==> src/rtl/fifo_pkg.sv <==
// Shared async-FIFO helpers: Gray/binary conversion and the default widths of the read side.
package fifo_pkg;

    localparam int unsigned FIFO_ASIZE  = 4;
    localparam int unsigned FIFO_DSIZE  = 8;
    localparam int unsigned FIFO_RD_LAT = 1;
    localparam int unsigned PTR_W       = FIFO_ASIZE + 1;
    localparam int unsigned LVL_W       = FIFO_ASIZE + 2;
    localparam int unsigned OBUF_DEPTH  = FIFO_RD_LAT + 1;

    // Conversions work on a wide word; callers zero-extend and truncate to pointer width.
    localparam int unsigned GW = 32;

    function automatic logic [GW-1:0] bin2gray(input logic [GW-1:0] b);
        return b ^ (b >> 1);
    endfunction

    function automatic logic [GW-1:0] gray2bin(input logic [GW-1:0] g);
        logic [GW-1:0] b;
        b[GW-1] = g[GW-1];
        for (int i = GW - 2; i >= 0; i--) begin
            b[i] = b[i+1] ^ g[i];
        end
        return b;
    endfunction

endpackage

==> src/rtl/fwft_obuf.sv <==
// Small register FIFO that soaks up memory read latency; head entry is always slot 0.
module fwft_obuf #(
    parameter int unsigned DSIZE = 8,
    parameter int unsigned DEPTH = 2,
    localparam int unsigned CW   = $clog2(DEPTH + 1)
) (
    input  logic             clk,
    input  logic             rst_n,
    input  logic             flush,
    input  logic             push,
    input  logic             pop,
    input  logic [DSIZE-1:0] din,
    output logic [DSIZE-1:0] dout,
    output logic [CW-1:0]    count,
    output logic             valid
);

    logic [DSIZE-1:0] mem [DEPTH];
    logic [CW-1:0]    cnt_nxt;
    logic [CW-1:0]    wr_idx;

    always_comb begin
        cnt_nxt = count;
        wr_idx  = count - CW'(pop);
        if (flush) begin
            cnt_nxt = '0;
        end else begin
            cnt_nxt = count + CW'(push) - CW'(pop);
        end
    end

    // Pop shifts toward slot 0; a concurrent push lands just behind the surviving entries.
    always_ff @(posedge clk or negedge rst_n) begin
        if (!rst_n) begin
            count <= '0;
            valid <= 1'b0;
            for (int i = 0; i < DEPTH; i++) begin
                mem[i] <= '0;
            end
        end else begin
            count <= cnt_nxt;
            valid <= (cnt_nxt != '0);
            if (!flush) begin
                if (pop) begin
                    for (int i = 0; i < DEPTH - 1; i++) begin
                        mem[i] <= mem[i+1];
                    end
                end
                if (push) begin
                    for (int i = 0; i < DEPTH; i++) begin
                        if (CW'(i) == wr_idx) begin
                            mem[i] <= din;
                        end
                    end
                end
            end
        end
    end

    assign dout = mem[0];

endmodule

==> src/rtl/rptr_empty_fwft.sv <==
// Read pointer, flags and first-word-fall-through stage of the async FIFO.
// Build option RPTR_UFLOW_STICKY_EN: under_flow latches until rptr_clr or reset.
module rptr_empty_fwft
    import fifo_pkg::*;
#(
    parameter int unsigned ASIZE  = FIFO_ASIZE,
    parameter int unsigned DSIZE  = FIFO_DSIZE,
    parameter int unsigned RD_LAT = FIFO_RD_LAT
) (
    input  logic             rclk,
    input  logic             rrst_n,
    input  logic             rptr_clr,
    input  logic [ASIZE:0]   sync_wptr,
    input  logic [ASIZE+1:0] near_empty_mrgn,
    input  logic [DSIZE-1:0] mem_rdata,
    output logic             mem_ren,
    output logic [ASIZE-1:0] raddr,
    output logic [ASIZE:0]   rptr,
    output logic [DSIZE-1:0] rdata,
    output logic             rvalid,
    input  logic             rready,
    output logic             empty,
    output logic             near_empty,
    output logic             under_flow,
    output logic [ASIZE+1:0] rlevel
);

    localparam int unsigned PW    = ASIZE + (PTR_W - FIFO_ASIZE);
    localparam int unsigned LW    = ASIZE + (LVL_W - FIFO_ASIZE);
    localparam int unsigned DEPTH = RD_LAT + (OBUF_DEPTH - FIFO_RD_LAT);
    localparam int unsigned CW    = $clog2(DEPTH + 1);

    logic [PW-1:0]     rbin;
    logic [PW-1:0]     rbin_nxt;
    logic [PW-1:0]     wbin;
    logic [PW-1:0]     avail_diff;
    logic [RD_LAT-1:0] tok;
    logic [RD_LAT-1:0] tok_nxt;
    logic [LW-1:0]     inflight;
    logic [LW-1:0]     inflight_nxt;
    logic [LW-1:0]     lvl_nxt;
    logic [CW-1:0]     ob_cnt;
    logic [CW-1:0]     ob_cnt_nxt;
    logic              ob_valid_nxt;
    logic              uflow_nxt;
    logic              pop;
    logic              push;
    logic              mem_avail;

    assign pop       = rvalid && rready;
    assign push      = tok[RD_LAT-1] && !rptr_clr;
    assign mem_avail = (rptr != sync_wptr);
    assign wbin      = PW'(gray2bin(GW'(sync_wptr)));
    assign raddr     = rbin[ASIZE-1:0];
    assign empty     = !rvalid;

    always_comb begin
        inflight = '0;
        for (int i = 0; i < RD_LAT; i++) begin
            inflight = inflight + LW'(tok[i]);
        end
    end

    // Only issue a read when the buffer is guaranteed a free slot when its data returns.
    assign mem_ren = !rptr_clr && mem_avail
                     && ((inflight + LW'(ob_cnt) - LW'(pop)) < LW'(DEPTH));

    always_comb begin
        rbin_nxt     = rptr_clr ? '0 : rbin + PW'(mem_ren);
        tok_nxt      = rptr_clr ? '0 : RD_LAT'({tok, mem_ren});
        ob_cnt_nxt   = rptr_clr ? '0 : ob_cnt + CW'(push) - CW'(pop);
        ob_valid_nxt = (ob_cnt_nxt != '0);
        avail_diff   = wbin - rbin_nxt;
        inflight_nxt = '0;
        for (int i = 0; i < RD_LAT; i++) begin
            inflight_nxt = inflight_nxt + LW'(tok_nxt[i]);
        end
        lvl_nxt = rptr_clr ? '0 : LW'(avail_diff) + inflight_nxt + LW'(ob_cnt_nxt);
`ifdef RPTR_UFLOW_STICKY_EN
        uflow_nxt = !rptr_clr && (under_flow || (rready && !rvalid));
`else
        uflow_nxt = !rptr_clr && rready && !rvalid;
`endif
    end

    always_ff @(posedge rclk or negedge rrst_n) begin
        if (!rrst_n) begin
            rbin       <= '0;
            rptr       <= '0;
            tok        <= '0;
            rlevel     <= '0;
            near_empty <= 1'b0;
            under_flow <= 1'b0;
        end else begin
            rbin       <= rbin_nxt;
            rptr       <= PW'(bin2gray(GW'(rbin_nxt)));
            tok        <= tok_nxt;
            rlevel     <= lvl_nxt;
            near_empty <= !rptr_clr && ob_valid_nxt && (lvl_nxt <= near_empty_mrgn);
            under_flow <= uflow_nxt;
        end
    end

    fwft_obuf #(
        .DSIZE (DSIZE),
        .DEPTH (DEPTH)
    ) u_obuf (
        .clk   (rclk),
        .rst_n (rrst_n),
        .flush (rptr_clr),
        .push  (push),
        .pop   (pop),
        .din   (mem_rdata),
        .dout  (rdata),
        .count (ob_cnt),
        .valid (rvalid)
    );

endmodule

==> config.mk <==
export PLATFORM = asap7
export DESIGN_NAME = rptr_empty_fwft
export DESIGN_NICKNAME = d
export VERILOG_FILES = /design/src/rtl/fifo_pkg.sv /design/src/rtl/fwft_obuf.sv /design/src/rtl/rptr_empty_fwft.sv
export SDC_FILE = /design/constraint.sdc
export NUM_CORES = 1
export LEC_CHECK = 0
export BUFFER_PORTS_ARGS = -buffer_cell BUFx2_ASAP7_75t_R
export CAP_MARGIN = 20
export CORE_MARGIN = 2
export CORE_UTILIZATION = 57
export CORNER = TC
export CTS_CLUSTER_SIZE = 28
export DETAILED_ROUTE_END_ITERATION = 10
export GPL_TIMING_DRIVEN = 0
export PLACE_DENSITY = 0.82
export SLEW_MARGIN = 5
export SYNTH_ARGS = -nofsm -noshare
export SYNTH_HDL_FRONTEND = slang
export SYNTH_SLANG_ARGS = --single-unit
==> constraint.sdc <==
# times in ps, capacitances in fF
create_clock -name rclk -period 940 [get_ports rclk]
set_input_delay 141 -clock rclk [delete_from_list [all_inputs] [get_ports rclk]]
set_output_delay 141 -clock rclk [all_outputs]
set_load 0.5 [all_outputs]
### Word-level counts from Yosys, hierarchy flattened

Index checks and enable logic that the tools add are counted.

| storage, ports and cells | value |
|---|---|
| register bits | 38 |
| bits of input ports | 23 |
| output and inout bits | 28 |
| logic and storage cells | 50 |

| operators by class | value |
|---|---|
| add/subtract/negate cells | 9 |
| magnitude comparators | 2 |
| eq/ne operators | 2 |
| muxes and demuxes | 8 |
| bitwise gates (word level) | 6 |
| reductions and logical operators | 13 |

Operator list:

| kind | count |
|---|---|
| $mux 8 | 3 |
| $mux 16 | 1 |
| $logic_and 1x1->1 | 8 |
| $add 5x1->6 | 1 |
| $add 6x2->6 | 1 |
| $le 6x6->1 | 1 |
| $lt 6x2->1 const B | 1 |
| $mux 6 | 1 |
| $add 5x1->5 | 1 |
| $mux 5 | 1 |
| $ne 5x5->1 | 1 |
| $sub 5x5->5 | 1 |
| $xor 5x4->5 | 1 |
| $sub 2x1->2 | 2 |
| $sub 3x1->4 | 1 |
| $xor 1x1->1 | 4 |
| $add 1x2->3 | 1 |
| $reduce_and 3->1 | 1 |
| $add 2x1->2 | 1 |
| $eq 1x2->1 const A | 1 |
| $logic_not 1->1 | 2 |
| $logic_not 2->1 | 1 |
| $mux 2 | 1 |
| $reduce_bool 2->1 | 1 |
| 2 further kinds | 2 |

### Logic depth before layout (Yosys ltp)

Gate-level depths: netlist (run 1).

| depth | value |
|---|---|
| depth in word-level cells | 12 |
| gate-level depth with buffers | 21 |
| mapped depth without buffers | 19 |

### Modules after synthesis

A second synthesis (run 1) with hierarchy kept.

| unflattened totals | value |
|---|---|
| cell total of the unflattened synthesis | 298 |
| area, all modules | 41.349 um^2 |

Modules (own cells, without submodules):

| module | times used | cells an instance | area each (um^2) |
|---|---|---|---|
| rptr_empty_fwft | 1 | 170 | 22.934 |
| fwft_obuf | 1 | 128 | 18.415 |

### Worst setup path after synthesis (run 1)

OpenSTA, ideal clock, no wires.

| timing path | value |
|---|---|
| path kind | input -> register |
| from | input sync_wptr[0] |
| to | register near_empty |
| setup time | 8.5 ps |
| data arrival time | 763.9 ps |
| data required time | 931.5 ps |
| path slack | 167.6 ps |
| stages on the path | 19 |
| path through | XOR2x2 > AND5x1 > OR5x2 > INVx2 > BUFx4f > AO21x1 > OA211x2 > BUFx2 > INVx1 > FAx1 > FAx1 > AND2x2 > OR4x1 > OR4x1 > AND4x1 > AO33x2 > OA21x2 > OR3x1 > OA211x2 |

| between the ends | value |
|---|---|
| word-level cells in the longest chain between the ends | 11 |
| elaborated cells between the ends (all ways) | 13 |

Ends and longest elaborated chain:

| item | RTL line | RTL |
|---|---|---|
| start, declared | rptr_empty_fwft.sv:13 | `input logic [ASIZE:0] sync_wptr,` |
| $ne 5x5->1 | rptr_empty_fwft.sv:52 | `assign mem_avail = (rptr != sync_wptr);` |
| $logic_and 1x1->1 | rptr_empty_fwft.sv:65 | `assign mem_ren = !rptr_clr && mem_avail` |
| $logic_and 1x1->1 | rptr_empty_fwft.sv:66 | `&& ((inflight + LW'(ob_cnt) - LW'(pop)) < LW'(DEPTH));` |
| via mem_ren | rptr_empty_fwft.sv:16 | `output logic mem_ren,` |
| $add 5x1->5 | rptr_empty_fwft.sv:69 | `rbin_nxt = rptr_clr ? '0 : rbin + PW'(mem_ren);` |
| $mux 5 | rptr_empty_fwft.sv:69 |  |
| via rbin_nxt[1] | rptr_empty_fwft.sv:34 | `logic [PW-1:0] rbin_nxt;` |
| $sub 5x5->5 | rptr_empty_fwft.sv:73 | `avail_diff = wbin - rbin_nxt;` |
| $add 5x1->6 | rptr_empty_fwft.sv:78 | `lvl_nxt = rptr_clr ? '0 : LW'(avail_diff) + inflight_nxt + LW'(ob_cnt_nxt);` |
| $add 6x2->6 | rptr_empty_fwft.sv:78 |  |
| $mux 6 | rptr_empty_fwft.sv:78 |  |
| $le 6x6->1 | rptr_empty_fwft.sv:99 | `near_empty <= !rptr_clr && ob_valid_nxt && (lvl_nxt <= near_empty_mrgn);` |
| $logic_and 1x1->1 | rptr_empty_fwft.sv:99 |  |
| end signal, assigned | rptr_empty_fwft.sv:99 |  |
| end, declared | rptr_empty_fwft.sv:23 | `output logic near_empty,` |

The timed path passes the listed nets, and every way through them passes these cells.
A chain may end at the register's enable or synchronous reset.

### Final worst setup path (run 1)

| timing path | value |
|---|---|
| from | input sync_wptr[4] |
| to | register near_empty |

| between the ends | value |
|---|---|
| word-level cells in the longest chain between the ends | 11 |
| elaborated cells between the ends (all ways) | 16 |

Ends and longest elaborated chain:

| item | RTL line |
|---|---|
| $ne 5x5->1 | rptr_empty_fwft.sv:52 |
| $logic_and 1x1->1 | rptr_empty_fwft.sv:65 |
| $logic_and 1x1->1 | rptr_empty_fwft.sv:66 |
| $add 5x1->5 | rptr_empty_fwft.sv:69 |
| $mux 5 | rptr_empty_fwft.sv:69 |
| via rbin_nxt[1] | rptr_empty_fwft.sv:34 |
| $sub 5x5->5 | rptr_empty_fwft.sv:73 |
| $add 5x1->6 | rptr_empty_fwft.sv:78 |
| $add 6x2->6 | rptr_empty_fwft.sv:78 |
| $mux 6 | rptr_empty_fwft.sv:78 |
| $le 6x6->1 | rptr_empty_fwft.sv:99 |
| $logic_and 1x1->1 | rptr_empty_fwft.sv:99 |

The timed path passes the listed nets, and every way through them passes these cells.

==> flow_metrics.env, run 1 <==
export IMPL_hold_start="u_obuf.mem[7]$_DFFE_PN0P_"
export IMPL_drv_slew=0
export IMPL_max_clock_path_buffers=2
export IMPL_avgSynthCellArea_um2=0.135
export IMPL_slew_headroom=0.495
export IMPL_synth_most_common_cell="INVx1"
export IMPL_finalCritPeriodShare=0.846
export IMPL_viasPerCell=6.33
export IMPL_crit_path_start_kind="primary input"
export IMPL_postRouteAntennaNets=0
export IMPL_placed_cell_area_um2=44.2
export IMPL_design_area_um2=44.8
export IMPL_p_leak_nw=31.5
export IMPL_cts_hold_fix_buffers=0
export IMPL_drtIter0Drc=73
export IMPL_post_route_min_period_ps=795
export IMPL_grtUsagem4=0.0263
export IMPL_drc=0
export IMPL_fin_skew_ps=5.73
export IMPL_cts_root_buf="BUFx2"
export IMPL_num_rows=29
export IMPL_io_pin_count=51
export IMPL_startpoint="sync_wptr[4]"
export IMPL_async_reset_ff_frac=1.00
export IMPL_grt_setup_unrepaired="no"
export IMPL_ys_warn_count=1
export IMPL_netlist_cell_type_count=36
export IMPL_grt_pass1_vias=2540
export IMPL_nets=396
export IMPL_cts_tree="done"
export IMPL_synth_top_area_share=0.376
export IMPL_layout_cells_non_filler=427
export IMPL_grtUsagem3=0.124
export IMPL_grt_overflow_total=0
export IMPL_synth_largest_area_cell="DFFASRHQNx1"
export IMPL_finalHoldViolCount=0
export IMPL_status="finished, final reports clean"
export IMPL_cp_required_ps=986
export IMPL_die_h_um=12.1
export IMPL_p_total_uw=249
export IMPL_p_per_area_nw_per_um2=5560
export IMPL_clock_fmax_mhz=1260
export IMPL_cts_buffers=5
export IMPL_ys_flop_type="DFFASRHQNx1"
export IMPL_diodes=0
export IMPL_cts_resized=0
export IMPL_cts_sinks=37
export IMPL_postCtsSetupBuffers=0
export IMPL_synth_area_leaders="DFFASRHQNx1 (38%), AO21x1 (5.4%), XNOR2x2 (4.7%)"
export IMPL_die_w_um=12.1
export IMPL_wire_per_inst_um=1.78
export IMPL_layout_drive_gt1_share=0.415
export IMPL_wl_um=760
export IMPL_cp_arrival_ps=841
export IMPL_worst_pin_slew_ps=162
export IMPL_synth_cells=276
export IMPL_placedCellCount=420
export IMPL_cts_htree_levels=2
export IMPL_area_delta_synth_final_pct=20.2
export IMPL_dieArea_um2=146
export IMPL_rr_startpoint="u_obuf.count[1]$_DFF_PN0_"
export IMPL_hold_ws_ps=70.9
export IMPL_core_area_um2=62.6
export IMPL_gr_max_usage_layer="M2"
export IMPL_hp_class="flop to flop"
export IMPL_vias=2705
export IMPL_yosysSeqAreaShare=0.376
export IMPL_setup_viol=0
export IMPL_maxCapViolations=0
export IMPL_critPathKind="primary input to flop"
export IMPL_initial_core_util=0.596
export IMPL_grt_max_degree=38
export IMPL_grt_util_all_layers=0.0618
export IMPL_vdd_drop_max_mv=1.36
export IMPL_worstPathMaxFanout=12
export IMPL_synthesis_area_um2=37.3
export IMPL_cts_clk_slew_worst_paths_ps=34
export IMPL_dpl_hpwl_um=599
export IMPL_routabilityCongestion=0.538
export IMPL_firstDrtPassIters=3
export IMPL_grt_use_m2=0.130
export IMPL_clock_latency_ps=53
export IMPL_ys_ff_latch=37
export IMPL_grt_pass1_wl_um=1210
export IMPL_synth_commonest_cells="INVx1 (38), DFFASRHQNx1 (37), AO21x1 (23)"
export IMPL_port_buffers=50
export IMPL_totalNegativeSetupSlack_ps=0
export IMPL_worstSetupEndpointType="flop"
[layout by cell type, fill, tap and decap left out, types with 4 or more instances in the layout]
master / instances
BUFx2: 73
INVx1: 38
AND2x2: 16
AND4x1: 4
AOI211x1: 8
NOR2x1: 4
TIEHIx1: 37
AO21x1: 23
AND3x1: 5
XNOR2x2: 11
OR3x1: 14
NAND2x1: 13
OA21x2: 15
DFFASRHQNx1: 37
OR2x2: 10
XOR2x2: 11
OA211x2: 4
OR4x1: 13
OR5x1: 8
FAx1: 4
[where the power goes]
group | switching [mW] | internal (mW)
Combinational | 0.0667 | 0.0790
Sequential | 0.0121 | 0.0665
Clock | 0.0155 | 0.00951
[critical path, stage by stage]
cell and delay (ps):
BUFx2 20, XOR2x2 27, AND5x1 23, OR5x2 67, INVx2 23, BUFx4f 31, AO21x1 22, OA211x2 26
BUFx2 23, INVx1 14, FAx1 38, FAx1 101, AND2x2 53, OR4x1 41, OR4x1 38, AND4x1 18
AO33x2 42, AO21x1 27, OA31x2 25, OA211x2 37
[worst paths after layout]
check / to / slack, ps / cells after the start
worst min-delay path: u_obuf.mem[7]$_DFFE_PN0P_ / 71 / 2
worst max register to register: near_empty$_DFF_PN0_ / 168 / 19
worst min register to register: u_obuf.mem[7]$_DFFE_PN0P_ / 71 / 2
max in group asynchronous: rlevel[5]$_DFF_PN0_ / 793 / 1
worst max-delay path: near_empty$_DFF_PN0_ / 145 / 20
min in group asynchronous: u_obuf.dout[4]$_DFFE_PN0N_ / 110 / 1
[registers in the layout, summed over array words and instances (netlist names)]
| register | flops |
|---|---|
| rptr | 4 |
| rbin | 5 |
| near_empty | 1 |
| u_obuf.count | 2 |
| u_obuf.mem | 8 |
| under_flow | 1 |
| u_obuf.valid | 1 |
| u_obuf.dout | 8 |
| tok | 1 |
| rlevel | 6 |
[cell families after synthesis]
| kind of cell | Yosys count | synth area share |
|---|---|---|
| other | 1 | 0.00117 |
| AND/OR/NAND/NOR | 92 | 0.234 |
| XOR/XNOR | 23 | 0.0994 |
| adder cells (fa/ha/maj) | 5 | 0.0254 |
| flip-flops | 37 | 0.376 |
| buffers and inverters | 62 | 0.0947 |
| AO/OA/AOI/OAI | 56 | 0.169 |
[through the flow]
| stage | util | setup slack [ps] |
|---|---|---|
| 6_report | 0.716 | 145 |
| 3_5_place_dp | 0.706 | 92.3 |
| 3_3_place_gp | 0.706 | 97.5 |
| 2_1_floorplan | - | 168 |
| 4_1_cts | 0.716 | 147 |
| 5_1_grt | 0.716 | 128 |
[cell type report]
type / instances / area (µm²)
tie: 37 / 1.62
multi-input combinational: 176 / 19.7
clock inverter: 1 / 0.0875
tap: 58 / 1.69
timing repair buffer: 50 / 3.65
sequential: 37 / 14.0
inverter: 41 / 1.84
buffer: 21 / 1.69
clock buffer: 6 / 0.539
fill: 362 / 17.8
[metal layers]
metal | up-vias | wire [µm]
M1 | 1068 | -
M2 | 1452 | 270
M3 | 154 | 371
M4 | 31 | 85
M5 | 0 | 33
M6 | 0 | 0
M7 | - | 0
Note: power is estimated with default switching activity, not from simulation.
==> run 2, diff against run 1 <==
Settings changed: ABC_AREA set to 1, CORE_UTILIZATION 57 to 51, PLACE_DENSITY 0.82 to 0.78.
Clock period 940 ps to 690 ps, I/O delays scaled along.
==> flow_metrics.env, run 2 <==
export IMPL_worst_pin_slew_ps=161
export IMPL_multiInputGateArea_um2=19.2
export IMPL_dp_slack_ps=20.7
export IMPL_worst_slack_ps=56.6
export IMPL_diodes=0
export IMPL_cts_resized=0
export IMPL_die_w_um=12.6
export IMPL_worstSetupEndpointType="flop"
export IMPL_max_clock_path_buffers=2
export IMPL_layout_common_cells="BUFx2 (70), INVx1 (56), DFFASRHQNx1 (37), TIEHIx1 (37), NOR2x1 (23)"
export IMPL_core_area_um2=71.0
export IMPL_p_leak_nw=29.2
export IMPL_cts_root_buf="BUFx2"
export IMPL_netlist_cell_type_count=29
export IMPL_wire_per_inst_um=1.52
export IMPL_cts_htree_levels=2
export IMPL_fin_skew_ps=4.60
export IMPL_p_per_area_nw_per_um2=6930
export IMPL_layout_drive_gt1_share=0.287
export IMPL_num_rows=31
export IMPL_dpl_hpwl_um=552
export IMPL_crit_path_start_kind="flop"
export IMPL_die_h_um=12.6
export IMPL_worstPathMaxFanout=5
export IMPL_layout_commonest_cell="BUFx2"
export IMPL_synth_top_area_share=0.374
export IMPL_area_delta_synth_final_pct=20.6
export IMPL_wl_um=653
export IMPL_cts_sinks=37
export IMPL_slew_headroom=0.498
export IMPL_synth_most_common_cell="INVx1"
export IMPL_routabilityCongestion=0.556
export IMPL_synth_cells=277
export IMPL_post_route_min_period_ps=633
export IMPL_synth_area_leaders="DFFASRHQNx1 (37%), AOI21x1 (6.5%), INVx1 (6.5%)"
export IMPL_drc=0
export IMPL_nFillCells=387
export IMPL_clock_fmax_mhz=1580
export IMPL_avgSynthCellArea_um2=0.135
export IMPL_cts_buffers=5
export IMPL_postRouteAntennaNets=0
export IMPL_postCtsSetupBuffers=0
export IMPL_yosysSeqAreaShare=0.374
export IMPL_status="finished, final reports clean"
export IMPL_critPathKind="flop to flop"
export IMPL_grt_setup_unrepaired="no"
export IMPL_totalNegativeSetupSlack_ps=0
export IMPL_synth_commonest_cells="INVx1 (56), DFFASRHQNx1 (37), NOR2x1 (23)"
export IMPL_synth_largest_area_cell="DFFASRHQNx1"
export IMPL_initial_core_util=0.529
export IMPL_cts_hold_fix_buffers=0
export IMPL_viasPerCell=5.71
export IMPL_cts_clk_slew_worst_paths_ps=34
export IMPL_dieArea_um2=158
export IMPL_async_reset_ff_frac=1.00
export IMPL_ys_ff_latch=37
export IMPL_ys_flop_type="DFFASRHQNx1"
export IMPL_port_buffers=48
export IMPL_grt_pass1_vias=2364
export IMPL_setup_viol=0
export IMPL_nets=395
export IMPL_io_pin_count=51
export IMPL_grt_overflow_total=0
export IMPL_finalCritPeriodShare=0.918
export IMPL_maxCapViolations=0
export IMPL_vias=2463
export IMPL_clock_latency_ps=53
export IMPL_cp_required_ps=725
export IMPL_grt_util_all_layers=0.0519
export IMPL_hp_class="primary input to flop"
export IMPL_firstDrtPassIters=4
export IMPL_grt_max_degree=38
export IMPL_drv_slew=0
export IMPL_drtIter0Drc=76
export IMPL_synthesis_area_um2=37.5
export IMPL_grt_pass1_wl_um=1110
export IMPL_cp_arrival_ps=669
export IMPL_ys_warn_count=1
export IMPL_finalHoldViolCount=0
export IMPL_regArea_um2=14.0
export IMPL_cts_tree="done"
export IMPL_vdd_drop_max_mv=2.02
run 2: cell types whose count changed after synthesis, sizes merged, moves of 11 or more:
cell   delta
AO21     -11
OA21     -14
OAI21    +19
NAND3    +11
AOI21    +20
OR3      -15
NOR2     +21
INV      +20
OR4      -13
AND2     -13
run 2: through the flow:
stage	util	std cells	cell area [µm²]	hold WS [ps]	total power, mW
after CTS	0.638	431	45.3	62.4	0.316
after global routing	0.638	431	45.3	60.8	0.328
final	0.638	431	45.3	62.9	0.313
after global placement	0.626	423	44.4	72.3	0.274
after detailed placement	0.626	423	44.4	72.8	0.276
after floorplan	-	313	39.1	70.2	0.241
run 2: path summary, 6_finish.rpt:
path / depth (start not counted) / endpoint / from / slack (ps)
min in group asynchronous: 1 / rptr[1]$_DFF_PN0_ / rrst_n / 74
setup / recovery: 21 / near_empty$_DFF_PN0_ / u_obuf.valid$_DFF_PN0_ / 57
hold / removal: 2 / rlevel[3]$_DFF_PN0_ / rptr_clr / 63
max in group asynchronous: 1 / u_obuf.dout[1]$_DFFE_PN0N_ / rrst_n / 580
hold reg to reg: 2 / u_obuf.dout[1]$_DFFE_PN0N_ / u_obuf.dout[1]$_DFFE_PN0N_ / 71
setup reg to reg: 21 / near_empty$_DFF_PN0_ / u_obuf.valid$_DFF_PN0_ / 57
run 2: routing by layer:
metal | routed length (µm) | global-route usage | vias to the layer above
M1 | - | - | 995
M3 | 322 | 0.104 | 116
M2 | 248 | 0.112 | 1326
M7 | 0 | 0 | -
M5 | 25 | 0.0158 | 0
M6 | 0 | 0 | 0
M4 | 57 | 0.0221 | 26
run 2: layout make-up:
class	instances	share of cell area
multi-input cells	160	0.424
flip-flops and latches	37	0.310
repair buffers	48	0.0773
inverters	61	0.0622
well taps	62	0.0399
tie cells	37	0.0358
plain buffers	18	0.0322
clock buffers	8	0.0187
run 2: cell families after synthesis:
group	synth area share
buffers and inverters	0.114
DFF	0.374
xor gates and xnor gates	0.0684
adders and majority gates	0.0253
other	0.00117
and+or+nand+nor	0.225
AOI/OAI and AO/OA	0.193
run 2: worst max-delay path: stages, from the launching register on:
cell and delay, ps:
DFFASRHQNx1 96, NOR3x1 48, NAND3x1 26, OAI21x1 26, NOR3x2 24, NOR2x1 14, INVx1 10, AND3x1 23
BUFx2 25, INVx1 15, FAx1 65, INVx1 20, FAx1 52, NOR2x1 25, AO22x1 31, OA21x2 18
MAJx2 25, INVx1 14, NOR2x1 14, AOI21x1 16, OAI21x1 13, AOI21x1 13
run 2: power by group:
| part | total (mW) | internal, mW | switching [mW] |
|---|---|---|---|
| clock | 0.0414 | 0.0209 | 0.0206 |
| combinational | 0.168 | 0.0800 | 0.0878 |
| sequential | 0.104 | 0.0888 | 0.0155 |
==> run 3, diff against run 2 <==
Settings changed: GPL_TIMING_DRIVEN 0 to 1, PLACE_DENSITY 0.78 to not set, PLACE_DENSITY_LB_ADDON set to 0.3.
==> flow_metrics.env, run 3 (synthesized netlist as in run 2, its figures left out) <==
export IMPL_diodes=0
export IMPL_totalNegativeSetupSlack_ps=0
export IMPL_cts_root_buf="BUFx2"
export IMPL_worstSetupEndpointType="flop"
export IMPL_drc=0
export IMPL_cts_hold_fix_buffers=0
export IMPL_status="finished, final reports clean"
export IMPL_core_area_um2=71.0
export IMPL_fin_skew_ps=6.00
export IMPL_worstReg2RegEnd="near_empty$_DFF_PN0_"
export IMPL_power_share_switching=0.408
export IMPL_rrSetupSlack_ps=66
export IMPL_drtIter0Drc=87
export IMPL_die_w_um=12.6
export IMPL_crit_path_start_kind="flop"
export IMPL_slew_headroom=0.491
export IMPL_hp_class="primary input to flop"
export IMPL_wl_m2_um=265
export IMPL_cp_required_ps=727
export IMPL_seqPwrFrac=0.348
export IMPL_vias=2409
export IMPL_post_route_util=0.622
export IMPL_firstDrtPassIters=2
export IMPL_worst_slack_ps=65.8
export IMPL_io_pin_count=51
export IMPL_m3_length_um=306
export IMPL_postRouteAntennaNets=0
export IMPL_clock_fmax_mhz=1600
export IMPL_startpoint="u_obuf.valid$_DFF_PN0_"
export IMPL_max_clock_path_buffers=2
export IMPL_combPwrFrac=0.513
export IMPL_layout_drive_gt1_share=0.259
export IMPL_clock_latency_ps=55
export IMPL_design_area_um2=44.1
export IMPL_die_h_um=12.6
export IMPL_area_delta_synth_final_pct=17.6
export IMPL_wire_per_inst_um=1.59
export IMPL_worstSetupEndpoint="near_empty$_DFF_PN0_"
export IMPL_grt_util_all_layers=0.0521
export IMPL_regArea_um2=14.0
export IMPL_grt_pass1_wl_um=1110
export IMPL_cp_arrival_ps=661
export IMPL_dp_slack_ps=32.3
export IMPL_nFillCells=413
export IMPL_placed_cell_area_um2=43.3
export IMPL_setup_viol=0
export IMPL_routabilityCongestion=0.541
export IMPL_multiInputGateArea_um2=19.2
export IMPL_maxCapViolations=0
export IMPL_critPathKind="flop to flop"
export IMPL_viasPerCell=5.78
export IMPL_vdd_drop_max_mv=1.81
export IMPL_cts_htree_levels=2
export IMPL_port_buffers=50
export IMPL_num_rows=31
export IMPL_worst_pin_slew_ps=163
export IMPL_dr_wl_m4_um=63
export IMPL_cts_buffers=5
export IMPL_dieArea_um2=158
export IMPL_netSwitchingPower_uw=124
export IMPL_rr_startpoint="u_obuf.valid$_DFF_PN0_"
export IMPL_p_total_uw=304
export IMPL_p_int_uw=180
export IMPL_p_per_area_nw_per_um2=6890
export IMPL_layout_commonest_cell="INVx1"
export IMPL_dpl_hpwl_um=552
export IMPL_grt_setup_unrepaired="no"
export IMPL_grt_pass1_vias=2270
export IMPL_cts_sinks=37
export IMPL_cts_resized=0
export IMPL_grt_overflow_total=0
export IMPL_p_leak_nw=27.9
export IMPL_grt_max_degree=38
export IMPL_postCtsSetupBuffers=0
export IMPL_post_route_min_period_ps=624
export IMPL_cts_clk_slew_worst_paths_ps=40
export IMPL_worstPathMaxFanout=5
export IMPL_nets=381
export IMPL_initial_core_util=0.529
export IMPL_cts_tree="done"
export IMPL_finalHoldViolCount=0
export IMPL_finalCritPeriodShare=0.905
export IMPL_wl_um=665
export IMPL_clock_power_share=0.139
export IMPL_drv_slew=0
export IMPL_layout_common_cells="INVx1 (56), BUFx2 (55), DFFASRHQNx1 (37), TIEHIx1 (37), NOR2x1 (23)"
export IMPL_reg2reg_depth=20
[run 3: cell types whose count changed in the layout (fill, tap and decap cells not counted), sizes merged]
cell,before,now
BUF,74,59
INV,61,62
[run 3: worst max-delay path, stage by stage, from the launching register on]
cell and delay [ps]:
DFFASRHQNx1 97, NOR3x1 47, NAND3x1 26, OAI21x1 26, NOR3x2 24, NOR2x1 14, INVx1 10, AND3x1 36
INVx1 19, FAx1 66, INVx1 20, FAx1 51, NOR2x1 24, AO22x1 31, OA21x2 17, MAJx2 25
INVx1 14, NOR2x1 14, AOI21x1 15, OAI21x1 14, AOI21x1 12
[run 3: routing by layer]
metal | GRT usage | up-vias | part of all wire
M1 | - | 967 | -
M2 | 0.121 | 1300 | 0.40
M3 | 0.0943 | 110 | 0.46
M4 | 0.0235 | 32 | 0.095
M5 | 0.0173 | 0 | 0.045
M6 | 0 | 0 | 0
M7 | 0 | - | 0
[run 3: final cells by class]
class	instances	area share
Clock inverter	1	0.00198
Clock buffer	7	0.0175
Tie cell	37	0.0367
Multi-Input combinational cell	160	0.435
Sequential cell	37	0.318
Inverter	61	0.0638
Tap cell	62	0.0410
Timing Repair Buffer	52	0.0866
[run 3: power groups by stage]
stage,clock network [mW],logic [mW],registers [mW]
after global routing,0.0445,0.166,0.107
after CTS,0.0427,0.158,0.106
after floorplan,0,0.136,0.105
final,0.0424,0.156,0.106
after detailed placement,0,0.157,0.108
after global placement,0,0.155,0.108
[run 3: worst min path at each step]
stage / start / to / slack (ps) / cells past startpoint
after floorplan: u_obuf.dout[0]$_DFFE_PN0N_ / u_obuf.dout[0]$_DFFE_PN0N_ / 70 / 2
after global placement: u_obuf.dout[1]$_DFFE_PN0N_ / u_obuf.dout[1]$_DFFE_PN0N_ / 72 / 2
after detailed placement: u_obuf.dout[1]$_DFFE_PN0N_ / u_obuf.dout[1]$_DFFE_PN0N_ / 72 / 2
after CTS: mem_rdata[7] / u_obuf.mem[7]$_DFFE_PN0P_ / 62 / 2
after global routing: mem_rdata[7] / u_obuf.mem[7]$_DFFE_PN0P_ / 59 / 2
final: mem_rdata[7] / u_obuf.mem[7]$_DFFE_PN0P_ / 62 / 2
[run 3: through the flow]
stage,std cells,hold slack [ps]
finish,417,61.6
global route,417,59.5
CTS,417,62.5
detailed placement,409,72.4
global placement,409,72.0
floorplan,313,70.2
